===== src/rtl/word_serializer.sv =====
// Parallel-to-serial front end: accepts a WIDTH-bit word over valid/ready and
// streams it LSB first with first/last strobes, back-to-back words without bubbles.
module word_serializer #(
  parameter int WIDTH = 4
) (
  input  logic             clk,
  input  logic             rst_n,
  input  logic [WIDTH-1:0] in_data,
  input  logic             in_valid,
  output logic             in_ready,
  output logic             ser_bit,
  output logic             ser_first,
  output logic             ser_last,
  output logic             ser_valid
);

  localparam int CW = (WIDTH > 1) ? $clog2(WIDTH) : 1;
  localparam logic [CW-1:0] LAST_CNT = CW'(WIDTH - 1);
  localparam logic [CW-1:0] ONE_CNT  = CW'(1);

  typedef enum logic {
    IDLE  = 1'b0,
    SHIFT = 1'b1
  } state_t;

  state_t           r_state;
  logic [CW-1:0]    r_cnt;
  logic [WIDTH-1:0] r_shreg;
  logic             r_ser_bit;
  logic             r_ser_first;
  logic             r_ser_last;
  logic             r_ser_valid;

  logic w_at_last;
  logic w_in_ready;
  logic w_accept;

  // Acceptance depends on state only, so in_ready reads high throughout reset.
  always_comb begin
    w_at_last  = (r_cnt == LAST_CNT);
    w_in_ready = (r_state == IDLE) || ((r_state == SHIFT) && w_at_last);
    w_accept   = in_valid && w_in_ready;
  end

  // Single FSM: outputs are registered alongside the shift state they describe.
  always_ff @(posedge clk or negedge rst_n) begin
    if (!rst_n) begin
      r_state     <= IDLE;
      r_cnt       <= '0;
      r_shreg     <= '0;
      r_ser_bit   <= 1'b0;
      r_ser_first <= 1'b0;
      r_ser_last  <= 1'b0;
      r_ser_valid <= 1'b0;
    end else if (w_accept) begin
      r_state     <= SHIFT;
      r_cnt       <= '0;
      r_shreg     <= in_data;
      r_ser_bit   <= in_data[0];
      r_ser_first <= 1'b1;
      r_ser_last  <= 1'b0;
      r_ser_valid <= 1'b1;
    end else begin
      case (r_state)
        SHIFT: begin
          if (!w_at_last) begin
            // Next output bit is shreg[1], visible once the shift lands.
            r_state     <= SHIFT;
            r_cnt       <= r_cnt + ONE_CNT;
            r_shreg     <= {1'b0, r_shreg[WIDTH-1:1]};
            r_ser_bit   <= r_shreg[1];
            r_ser_first <= 1'b0;
            r_ser_last  <= ((r_cnt + ONE_CNT) == LAST_CNT);
            r_ser_valid <= 1'b1;
          end else begin
            r_state     <= IDLE;
            r_cnt       <= '0;
            r_shreg     <= '0;
            r_ser_bit   <= 1'b0;
            r_ser_first <= 1'b0;
            r_ser_last  <= 1'b0;
            r_ser_valid <= 1'b0;
          end
        end
        default: begin
          r_state     <= IDLE;
          r_cnt       <= '0;
          r_shreg     <= '0;
          r_ser_bit   <= 1'b0;
          r_ser_first <= 1'b0;
          r_ser_last  <= 1'b0;
          r_ser_valid <= 1'b0;
        end
      endcase
    end
  end

  assign in_ready  = w_in_ready;
  assign ser_bit   = r_ser_bit;
  assign ser_first = r_ser_first;
  assign ser_last  = r_ser_last;
  assign ser_valid = r_ser_valid;

endmodule


===== config.mk =====
export PLATFORM = asap7
export DESIGN_NAME = word_serializer
export DESIGN_NICKNAME = d
export VERILOG_FILES = /design/src/rtl/word_serializer.sv
export SDC_FILE = /design/constraint.sdc
export NUM_CORES = 1
export LEC_CHECK = 0
export ABC_AREA = 1
export BUFFER_PORTS_ARGS = -buffer_cell BUFx2_ASAP7_75t_R
export CELL_PAD_IN_SITES_DETAIL_PLACEMENT = 0
export CELL_PAD_IN_SITES_GLOBAL_PLACEMENT = 2
export CORE_MARGIN = 0.75
export CORE_UTILIZATION = 31
export CORNER = TC
export CTS_CLUSTER_DIAMETER = 20
export DETAILED_ROUTE_END_ITERATION = 10
export GPL_TIMING_DRIVEN = 0
export PLACE_DENSITY_LB_ADDON = 0.1
export SETUP_SLACK_MARGIN = 10.0
export SLEW_MARGIN = 40
export SYNTH_ARGS = -nofsm -noshare
export SYNTH_HDL_FRONTEND = slang
export SYNTH_SLANG_ARGS = --single-unit

===== constraint.sdc =====
# times in ps, capacitances in fF
create_clock -name clk -period 175 [get_ports clk]
set_input_delay 17.5 -clock clk [delete_from_list [all_inputs] [get_ports clk]]
set_output_delay 17.5 -clock clk [all_outputs]
set_load 2 [all_outputs]

# Word-level counts from Yosys, hierarchy flattened
# Cells that the tools add are included.
# totals
output_inout_bits	5
in_bits	7
register_bits	10
word_cells	29
# classes
bitwise	1
n_reduce_logical	3
n_mux	16
add_sub_neg	1
n_eq_ne	2
# ops
operator	count
1-bit two-way mux	10
4-bit two-way mux	2
2-bit two-way mux	3
2-bit == test (second input constant)	2
3-bit two-way mux	1
2-bit by 1-bit adder with 2-bit output (second input constant)	1
1-bit logical AND	2
1-bit logical OR	1
1-bit NOT	1

# Longest topological paths before layout
# Gate-level depths: netlist of run 1.
# depth
depth_word	5
ltp_mapped	4
ltp_nobuf	4

# Worst setup path before layout of run 1
# No wires, ideal clock.
# synth_timing
path_kind	flip-flop to flip-flop
startpoint	register, netlist name ser_valid
endpoint	register r_shreg[1]
setup_ps	26.4
t_arrival_ps	135.2
period_less_slack_ps	161.6
stages_incl_launch_ff	4
path_buffers	0
setup_slack_ps	13.4
t_required_ps	148.6
cell_sequence	DFFASRHQNx1 AOI21x1 NAND2x1 OAI21x1
# synth_rtl
item	line	text
end signal, assigned	58	r_shreg <= in_data;
end signal, assigned	70	r_shreg <= {1'b0, r_shreg[WIDTH-1:1]};
end, declared	28	logic [WIDTH-1:0] r_shreg;

# Worst setup path in the final report of run 1
# layout_timing
startpoint	register r_cnt[1]
endpoint	output port in_ready
# layout_via
elab_chain_cells	3
# layout_lines
item	line	text
start, declared	27	logic [CW-1:0] r_cnt;
start signal, assigned	69	r_cnt <= r_cnt + ONE_CNT;
2-bit == test	40	w_at_last = (r_cnt == LAST_CNT);
1-bit logical AND	41	w_in_ready = (r_state == IDLE) || ((r_state == SHIFT) && w_at_last);
1-bit logical OR	41	
end, declared	10	output logic in_ready,
# Every way passes these cells.

==> flow_metrics.py, run 1 <==
metrics = {
    "status": {
        "outcome": "finished, violations left",
        "violations": "setup timing",
    },
    "layout": {
        "n_fill_cell": 108,
        "seqCellArea_um2": 3.41,
        "post-route-util_pct": 54.1,
        "diodes": 0,
        "final_cells": 105,
        "multi_input_area_um2": 1.56,
        "drive_above_1_share_pct": 46.7,
        "nets": 83,
        "area_delta_synth_final_pct": 67.0,
    },
    "global_route": {
        "grtUsagem4_pct": 2.29,
        "gr-usage-m3_pct": 8.11,
        "gr-usage-m2_pct": 7.01,
        "grt_max_degree": 10,
        "grt_pass1_vias": 425,
        "grt_pass1_wl_um": 168,
        "grt_most_used_layer": "M3",
        "grt_usage_pct": 4.17,
        "grt.overflow.total": 0,
    },
    "drt": {
        "drtPass1Iterations": 1,
        "viasPerCell": 3.99,
        "ant_nets": 0,
        "drc": 0,
        "num_vias": 419,
        "wl_per_cell_um": 0.838,
        "wl_m2_um": 29,
        "wl_m3_um": 45,
        "m4_length_um": 7,
        "wl_um": 88,
        "initialDrtViolationCount": 0,
    },
    "placement": {
        "hpwl_um": 59,
        "gp_congestion": 0.465,
        "dp.cells": 88,
        "numPortBuffers": 11,
        "pre_cts_slack_ps": 1.53,
    },
    "power": {
        "switchingPower_uw": 110,
        "power_uw": 313,
        "p_sw_share_pct": 35.3,
        "p_int_uw": 202,
        "power_frac_seq_pct": 31.6,
        "p_per_area_nw_per_um2": 33900,
        "p_comb_share_pct": 47.7,
        "clock_power_share_pct": 20.7,
        "ir_drop_v": 0.00753,
        "p_leak_nw": 6.01,
    },
    "sta": {
        "hold_ws_ps": 1.80,
        "fmax_ghz": 5.44,
        "finalHoldViolCount": 0,
        "finalCritPeriodShare_pct": 105,
        "worst_slew_pin_slew_ps": 54.7,
        "rsz0062_at_grt": "yes",
        "period_needed_ps": 184,
        "clock_skew_ps": 3.42,
        "setup_violations": 1,
        "slew_headroom_pct": 82.9,
        "finalMaxSlewViolations": 0,
        "layout_setup_ws_ps": -8.89,
    },
    "logic_synthesis": {
        "synth_top_area_cell": "DFFASRHQNx1",
        "synth.most_common_cell": "INVx1",
        "syn_avg_cell_area_um2": 0.142,
        "async_flop_share_pct": 100,
        "synth_top_area_share_pct": 61.7,
        "ys_seq_area_share_pct": 61.7,
        "syn_area_um2": 5.53,
        "ys_seq_elements": 9,
        "synth_commonest_cells": "INVx1 (13), DFFASRHQNx1 (9), OAI21x1 (4), NAND2x1 (3), NOR2x1 (3)",
        "synth_warnings": 1,
        "synth_area_leaders": "DFFASRHQNx1 (62%), INVx1 (10%), OAI21x1 (8.4%)",
        "ys_types": 11,
        "synth_flop_cell": "DFFASRHQNx1",
        "synthCells": 39,
    },
    "clocking": {
        "cts_tree": "done",
        "clk_latency_ps": 40,
        "cts_sinks": 9,
        "cts_made_buffers": 3,
        "root_buffer": "BUFx2",
        "cts.htree.levels": 1,
        "cts_buffer_depth": 2,
        "path_clk_slew_ps": 21,
    },
    "floorplan": {
        "io_pins": 12,
        "fp-row-count": 15,
        "die_area_um2": 32.7,
        "die_h_um": 5.72,
        "core_area_um2": 17.1,
        "initial_core_util_pct": 32.4,
        "fp.dieW_um": 5.72,
    },
    "critical_path": {
        "worstPathArrival_ps": 166,
        "crit_required_ps": 158,
        "rr_worst_depth": 4,
        "end_kind": "output pin",
        "start_kind": "flip-flop",
        "crit_type": "reg -> out",
        "crit_fanout": 2,
    },
    "run": {
        "drv_cap": 0,
    },
    "hold_path": {
        "hold_path.class": "in -> async",
    },
}
==> flip-flops by register name, indices dropped and copies added (netlist names) <==
| name | count |
|---|---|
| r_shreg | 3 |
| r_cnt | 2 |
| ser_bit | 1 |
| ser_first | 1 |
| ser_last | 1 |
| ser_valid | 1 |
==> metrics by stage <==
stage | TNS [ps] | instance area [um2]
global route | -19.3 | 9.23
floorplan | 0 | 5.88
CTS | -9.11 | 8.97
finish | -8.89 | 9.23
detailed placement | 0 | 7.55
global placement | 0 | 7.55
==> worst paths after layout <==
check,from,to,slack (ps)
max reg2reg,r_cnt[1]$_DFF_PN0_,ser_valid$_DFF_PN0_,8
min reg2reg,r_shreg[1]$_DFF_PN0_,ser_bit$_DFF_PN0_,67
min in group clk,in_valid,ser_first$_DFF_PN0_,3
max,r_cnt[1]$_DFF_PN0_,in_ready,-9
max in group asynchronous,rst_n,ser_valid$_DFF_PN0_,155
min,rst_n,r_cnt[1]$_DFF_PN0_,2
==> worst max-delay path: stages, from the launching register on <==
cell and delay, ps:
DFFASRHQNx1 67, INVx2 15, AOI21x1 13, INVx1 11, BUFx3 19
==> what timing repair did <==
item | in CTS | in global routing
cloned | 0 | 0
endpoints found under the hold margin | 13 | 0
pin swaps | 0 | 3
setup buffers | 6 | 2
gates resized for setup | 2 | 3
hold buffers | 6 | 0
endpoints found under the setup margin | 7 | 9
==> per-layer routing <==
metal | share of wire (%) | up-vias
M1 | - | 170
M2 | 33 | 222
M3 | 51 | 17
M4 | 8.0 | 10
M5 | 5.7 | 0
M6 | 0 | 0
M7 | 0 | -
==> cell families (layout without fill, tap and decap cells) <==
family / Yosys count / in the layout / synth area share (%)
simple gates: 8 / 8 / 12.7
other cells: 1 / 9 / 0.792
compound gates: 6 / 6 / 12.4
buf+inv: 15 / 43 / 12.4
flops: 9 / 9 / 61.7
==> placed cells by master, fill, tap and decap left out <==
master / instances
AND3x1: 1
AOI21x1: 1
BUFx10: 1
BUFx2: 18
BUFx3: 9
DFFASRHQNx1: 9
INVx1: 13
INVx2: 2
NAND2x1: 1
NAND2x2: 2
NOR2x1: 2
NOR2x2: 1
OA21x2: 1
OAI21x1: 4
OR2x2: 1
TIEHIx1: 9
==> area by class of cell <==
class	count	area share, %
Tap cell	30	9.48
Multi-Input combinational cell	14	16.9
Sequential cell	9	37.0
Tie cell	9	4.27
Inverter	15	7.42
Clock buffer	4	4.58
Timing Repair Buffer	24	20.4
==> power by group through the flow <==
| stage | registers, mW | clock network [mW] | logic, mW |
|---|---|---|---|
| 3_3_place_gp | 0.104 | 0 | 0.0959 |
| 6_report | 0.0988 | 0.0647 | 0.149 |
| 3_5_place_dp | 0.104 | 0 | 0.0958 |
| 5_1_grt | 0.101 | 0.0681 | 0.159 |
| 2_1_floorplan | 0.103 | 0 | 0.0718 |
| 4_1_cts | 0.0990 | 0.0651 | 0.136 |
(Power assumes the default switching activity.)
==> run 2, diff against run 1 <==
--- a/config.mk
+++ b/config.mk
@@ -9,12 +9,11 @@
 export BUFFER_PORTS_ARGS = -buffer_cell BUFx2_ASAP7_75t_R
 export CELL_PAD_IN_SITES_DETAIL_PLACEMENT = 0
 export CELL_PAD_IN_SITES_GLOBAL_PLACEMENT = 2
-export CORE_MARGIN = 0.75
+export CORE_MARGIN = 1
 export CORE_UTILIZATION = 31
 export CORNER = TC
 export CTS_CLUSTER_DIAMETER = 20
 export DETAILED_ROUTE_END_ITERATION = 10
-export GPL_TIMING_DRIVEN = 0
 export PLACE_DENSITY_LB_ADDON = 0.1
 export SETUP_SLACK_MARGIN = 10.0
 export SLEW_MARGIN = 40
==> flow_metrics.py, run 2 (synthesis results as in run 1) <==
metrics = {
    "sta": {
        "worst_slew_pin_slew_ps": 54.2,
        "rsz0062_at_grt": "yes",
        "setup_violations": 1,
        "layout_setup_ws_ps": -5.67,
        "finalHoldViolCount": 0,
        "fmax_ghz": 5.53,
        "hold_ws_ps": 3.46,
        "finalMaxSlewViolations": 0,
        "clock_skew_ps": 1.37,
        "slew_headroom_pct": 83.1,
        "finalCritPeriodShare_pct": 103,
        "period_needed_ps": 181,
        "tns_ps": -5.67,
    },
    "drt": {
        "viasPerCell": 3.94,
        "wl_per_cell_um": 0.896,
        "ant_nets": 0,
        "m4_length_um": 11,
        "wl_um": 95,
        "wl_m2_um": 31,
        "initialDrtViolationCount": 1,
        "wl_m3_um": 44,
        "drc": 0,
        "drtPass1Iterations": 2,
        "num_vias": 418,
    },
    "power": {
        "p_per_area_nw_per_um2": 31900,
        "power_uw": 289,
        "p_comb_share_pct": 50.7,
        "clock_power_share_pct": 15.2,
        "p_leak_nw": 5.80,
        "ir_drop_v": 0.00787,
        "p_int_uw": 186,
        "switchingPower_uw": 103,
        "power_frac_seq_pct": 34.1,
        "p_sw_share_pct": 35.7,
    },
    "clocking": {
        "path_clk_slew_ps": 17,
        "clk_latency_ps": 38,
        "cts_buffer_depth": 2,
        "cts_made_buffers": 3,
        "cts.htree.levels": 1,
        "root_buffer": "BUFx2",
        "cts_sinks": 9,
        "cts_tree": "done",
    },
    "layout": {
        "top_register": "r_shreg",
        "finalInstanceArea_um2": 9.05,
        "diodes": 0,
        "nets": 84,
        "drive_above_1_share_pct": 44.7,
        "post-route-util_pct": 53.8,
        "largest_register_ffs": 3,
        "seqCellArea_um2": 3.41,
        "area_delta_synth_final_pct": 63.8,
        "layout_common_cells": "BUFx2 (19), INVx1 (12), BUFx3 (9), DFFASRHQNx1 (9), TIEHIx1 (9)",
        "final_cells": 106,
        "final_common_cell": "BUFx2",
        "multi_input_area_um2": 1.39,
        "reg.largest.list": "r_shreg: 3 flops, r_cnt: 2 flops",
        "n_fill_cell": 114,
    },
    "critical_path": {
        "worstPathArrival_ps": 163,
        "crit_required_ps": 158,
        "crit_fanout": 2,
        "start_kind": "flip-flop",
        "end_kind": "output pin",
        "cp_cell_sequence": "INVx2 -> AOI21x1 -> INVx1 -> BUFx3",
        "crit_type": "reg -> out",
        "critPathSlowestCell": "DFFASRHQNx1",
        "cpPeakStageDelay_ps": 67,
    },
    "floorplan": {
        "io_pins": 12,
        "initial_core_util_pct": 32.8,
        "die_area_um2": 38.7,
        "fp.dieW_um": 6.22,
        "die_h_um": 6.22,
        "fp-row-count": 15,
        "core_area_um2": 16.8,
    },
    "placement": {
        "hpwl_um": 69,
        "post_dp_cell_area_um2": 7.73,
        "dp.cells": 90,
        "gp_congestion": 0.482,
        "pre_cts_slack_ps": 8.66,
        "numPortBuffers": 11,
    },
    "global_route": {
        "grt_pass1_wl_um": 165,
        "grt_pass1_vias": 439,
        "grt_usage_pct": 3.88,
        "grt_max_degree": 10,
        "grt.overflow.total": 0,
    },
    "status": {
        "outcome": "finished, violations left",
        "violations": "setup timing",
    },
    "hold_path": {
        "hold_path.class": "in -> reg",
    },
    "run": {
        "drv_cap": 0,
    },
}
run 2: metal layers:
metal | share of wire, % | GRT usage (%)
M2 | 33 | 5.84
M3 | 46 | 7.70
M4 | 12 | 2.43
M5 | 8.4 | 3.33
M6 | 0 | 0
M7 | 0 | 0
run 2: cell type report:
| type | count | area share, % |
|---|---|---|
| Tie cell | 9 | 4.35 |
| Clock buffer | 4 | 3.22 |
| Tap cell | 30 | 9.66 |
| Multi-Input combinational cell | 14 | 15.3 |
| Sequential cell | 9 | 37.7 |
| Inverter | 15 | 7.73 |
| Timing Repair Buffer | 25 | 22.1 |
run 2: path summary, 6_finish.rpt:
check	start	endpoint	slack (ps)	cells after the start
setup / recovery	r_cnt[0]$_DFF_PN0_	in_ready	-6	4
hold / removal	in_valid	ser_valid$_DFF_PN0_	3	2
setup reg to reg	r_cnt[0]$_DFF_PN0_	r_shreg[1]$_DFF_PN0_	10	4
hold reg to reg	r_shreg[2]$_DFF_PN0_	r_shreg[1]$_DFF_PN0_	68	3
max in group asynchronous	rst_n	ser_valid$_DFF_PN0_	155	3
min in group asynchronous	rst_n	r_shreg[1]$_DFF_PN0_	4	3
run 2: power by group through the flow:
stage / sequential [mW] / clock [mW] / combinational (mW)
2_1_floorplan: 0.103 / 0 / 0.0718
3_3_place_gp: 0.102 / 0 / 0.108
3_5_place_dp: 0.102 / 0 / 0.107
4_1_cts: 0.0982 / 0.0451 / 0.142
5_1_grt: 0.0997 / 0.0482 / 0.155
6_report: 0.0986 / 0.0440 / 0.147
run 2: timing repair:
action,4_1_cts,5_1_grt
endpoints found under the hold margin,13,0
hold buffers,6,0
pin swaps,2,1
gates resized for setup,3,1
setup endpoints to repair,2,8
cloned,0,0
setup buffers,5,2
run 2: critical path: cells and delay by family, from the launching register on:
family | cells | cell delay, ps
AOI/OAI and AO/OA | 1 | 13
DFF | 1 | 67
buffers and inverters | 3 | 44
==> run 3, diff against run 2 <==
--- a/config.mk
+++ b/config.mk
@@ -5,12 +5,11 @@
 export SDC_FILE = /design/constraint.sdc
 export NUM_CORES = 1
 export LEC_CHECK = 0
-export ABC_AREA = 1
 export BUFFER_PORTS_ARGS = -buffer_cell BUFx2_ASAP7_75t_R
 export CELL_PAD_IN_SITES_DETAIL_PLACEMENT = 0
 export CELL_PAD_IN_SITES_GLOBAL_PLACEMENT = 2
 export CORE_MARGIN = 1
-export CORE_UTILIZATION = 31
+export CORE_UTILIZATION = 32
 export CORNER = TC
 export CTS_CLUSTER_DIAMETER = 20
 export DETAILED_ROUTE_END_ITERATION = 10
==> flow_metrics.py, run 3 <==
metrics = {
    "critical_path": {
        "rr_worst_depth": 4,
        "r2r-start": "ser_valid$_DFF_PN0_",
        "crit_fanout": 3,
        "crit_required_ps": 158,
        "end_kind": "output pin",
        "cpPeakStageDelay_ps": 72,
        "r2r_end": "r_shreg[1]$_DFF_PN0_",
        "worstPathArrival_ps": 162,
        "start_kind": "flip-flop",
        "r2r_slack_ps": 9,
        "critPathSlowestCell": "DFFASRHQNx1",
        "crit_type": "reg -> out",
        "cp_cell_sequence": "INVx5 -> OAI21x1 -> BUFx3",
    },
    "hold_path": {
        "hold_end": "r_shreg[3]$_DFF_PN0_",
        "hold_path.class": "in -> reg",
        "hold_depth": 2,
        "hold_path.startpoint": "in_valid",
    },
    "sta": {
        "finalCritPeriodShare_pct": 103,
        "setup_violations": 2,
        "fmax_ghz": 5.57,
        "slew_headroom_pct": 87.2,
        "finalMaxSlewViolations": 0,
        "finalHoldViolCount": 0,
        "worst_slew_pin_slew_ps": 41.0,
        "period_needed_ps": 180,
        "rsz0062_at_grt": "yes",
        "layout_setup_ws_ps": -4.55,
        "hold_ws_ps": 1.35,
        "clock_skew_ps": 2.01,
        "tns_ps": -8.50,
    },
    "layout": {
        "largest_register_ffs": 3,
        "nets": 75,
        "finalInstanceArea_um2": 8.72,
        "top_register": "r_shreg",
        "drive_above_1_share_pct": 52.2,
        "final_common_cell": "BUFx2",
        "diodes": 0,
        "layout_common_cells": "BUFx2 (16), DFFASRHQNx1 (9), TIEHIx1 (9)",
        "reg.largest.list": "r_shreg: 3 flops, r_cnt: 2 flops",
        "area_delta_synth_final_pct": 55.7,
        "post-route-util_pct": 52.5,
    },
    "clocking": {
        "clk_latency_ps": 38,
        "cts.htree.levels": 1,
        "cts_buffer_depth": 2,
        "cts_tree": "done",
        "root_buffer": "BUFx2",
        "cts_sinks": 9,
        "cts_made_buffers": 3,
        "path_clk_slew_ps": 18,
    },
    "placement": {
        "post_dp_cell_area_um2": 7.63,
        "gp_congestion": 0.483,
        "numPortBuffers": 11,
        "hpwl_um": 71.6,
    },
    "logic_synthesis": {
        "synth_area_leaders": "DFFASRHQNx1 (61%), AND2x2 (9.4%), INVx1 (6.3%)",
        "ys_seq_elements": 9,
        "synth_top_area_share_pct": 60.9,
        "synth_flop_cell": "DFFASRHQNx1",
        "synth_top_area_cell": "DFFASRHQNx1",
        "async_flop_share_pct": 100,
        "synthCells": 36,
        "synth.most_common_cell": "DFFASRHQNx1",
        "ys_types": 12,
        "syn_area_um2": 5.60,
        "syn_avg_cell_area_um2": 0.156,
        "ys_seq_area_share_pct": 60.9,
        "synth_warnings": 1,
        "synth_commonest_cells": "DFFASRHQNx1 (9), INVx1 (8), AND2x2 (6), AO21x1 (3), OA211x2 (3)",
    },
    "status": {
        "outcome": "finished, violations left",
        "violations": "setup timing",
    },
    "drt": {
        "num_vias": 400,
        "drtPass1Iterations": 2,
        "drc": 0,
        "wl_per_cell_um": 1.02,
        "initialDrtViolationCount": 20,
        "ant_nets": 0,
        "viasPerCell": 4.12,
        "wl_um": 99,
    },
    "power": {
        "p_sw_share_pct": 32.8,
        "p_per_area_nw_per_um2": 32800,
        "power_uw": 286,
        "ir_drop_v": 0.00730,
        "p_comb_share_pct": 49.7,
        "switchingPower_uw": 93.8,
        "power_frac_seq_pct": 34.9,
        "p_int_uw": 193,
        "p_leak_nw": 6.02,
        "clock_power_share_pct": 15.4,
    },
    "floorplan": {
        "fp.dieW_um": 6.18,
        "die_area_um2": 38.2,
        "die_h_um": 6.18,
        "initial_core_util_pct": 33.7,
        "io_pins": 12,
        "core_area_um2": 16.6,
        "fp-row-count": 15,
    },
    "global_route": {
        "grt_usage_pct": 3.73,
        "grt_max_degree": 10,
        "grt.overflow.total": 0,
        "grt_pass1_wl_um": 165,
        "grt_pass1_vias": 406,
    },
    "run": {
        "drv_cap": 0,
    },
}
run 3: cell count changes in the layout (fill, tap and decap cells not counted), moves of 2 or more:
cell | before | now
AND2x2 | 0 | 6
BUFx3 | 9 | 5
INVx1 | 12 | 8
AO21x1 | 0 | 3
BUFx2 | 19 | 16
INVx2 | 3 | 0
NOR2x1 | 3 | 0
OA211x2 | 0 | 3
OAI21x1 | 4 | 1
BUFx6f | 0 | 2
NAND2x1 | 3 | 1
run 3: kinds of logic after synthesis:
family          Yosys count  share of synthesized area [%]
flops                     9                           60.9
simple gates              9                           14.3
buf+inv                   9                           8.07
compound gates            7                           13.0
xor+xnor                  1                           2.86
other cells               1                          0.781
run 3: power groups by stage:
stage / logic, mW / registers (mW) / clock network [mW]
after CTS: 0.139 / 0.100 / 0.0448
after global routing: 0.149 / 0.101 / 0.0465
after detailed placement: 0.100 / 0.110 / 0
after floorplan: 0.0756 / 0.108 / 0
final: 0.142 / 0.100 / 0.0441
after global placement: 0.101 / 0.109 / 0
run 3: area by class of cell:
type | instances | area [um2]
timing repair buffer | 19 | 1.60
multi-input combinational | 17 | 1.69
inverter | 9 | 0.452
sequential | 9 | 3.41
tie | 9 | 0.394
clock buffer | 4 | 0.292
fill | 99 | 7.90
tap | 30 | 0.875
run 3: layer usage:
layer	part of all wire, %	wire length (um)	GRT usage [%]
M7	0	0	0
M5	4.0	4	2.04
M3	46	46	7.40
M2	38	38	6.97
M4	9.1	9	1.99
M6	0	0	0
run 3: what timing repair did:
item | CTS | global route
pin swaps | 2 | 1
endpoints found under the setup margin | 5 | 5
hold buffers | 3 | 0
setup buffers | 4 | 1
hold endpoints to repair | 10 | 0
resized for setup | 4 | 0
run 3: worst max-delay path by stage:
stage                         from                   end  slack, ps  cells after the start
3_5_place_dp    r_cnt[1]$_DFF_PN0_  r_shreg[3]$_DFF_PN0_          3                      2
3_3_place_gp    r_cnt[1]$_DFF_PN0_  r_shreg[3]$_DFF_PN0_          7                      2
4_1_cts        ser_valid$_DFF_PN0_              in_ready         -6                      3
5_1_grt        ser_valid$_DFF_PN0_              in_ready        -10                      3
6_report       ser_valid$_DFF_PN0_              in_ready         -5                      3
2_1_floorplan   r_cnt[1]$_DFF_PN0_  r_shreg[3]$_DFF_PN0_          5                      2
run 3: worst max-delay path: cells and delay by family (launching register included):
kind / cells / cell delay (ps)
flip-flops: 1 / 72
buffers and inverters: 2 / 37
AO/OA/AOI/OAI: 1 / 14
run 3: metrics by stage:
stage,setup slack (ps),cells
finish,-4.55,97
CTS,-6.28,96
floorplan,4.60,44
global placement,7.33,85
detailed placement,3.15,85
global route,-10.1,97
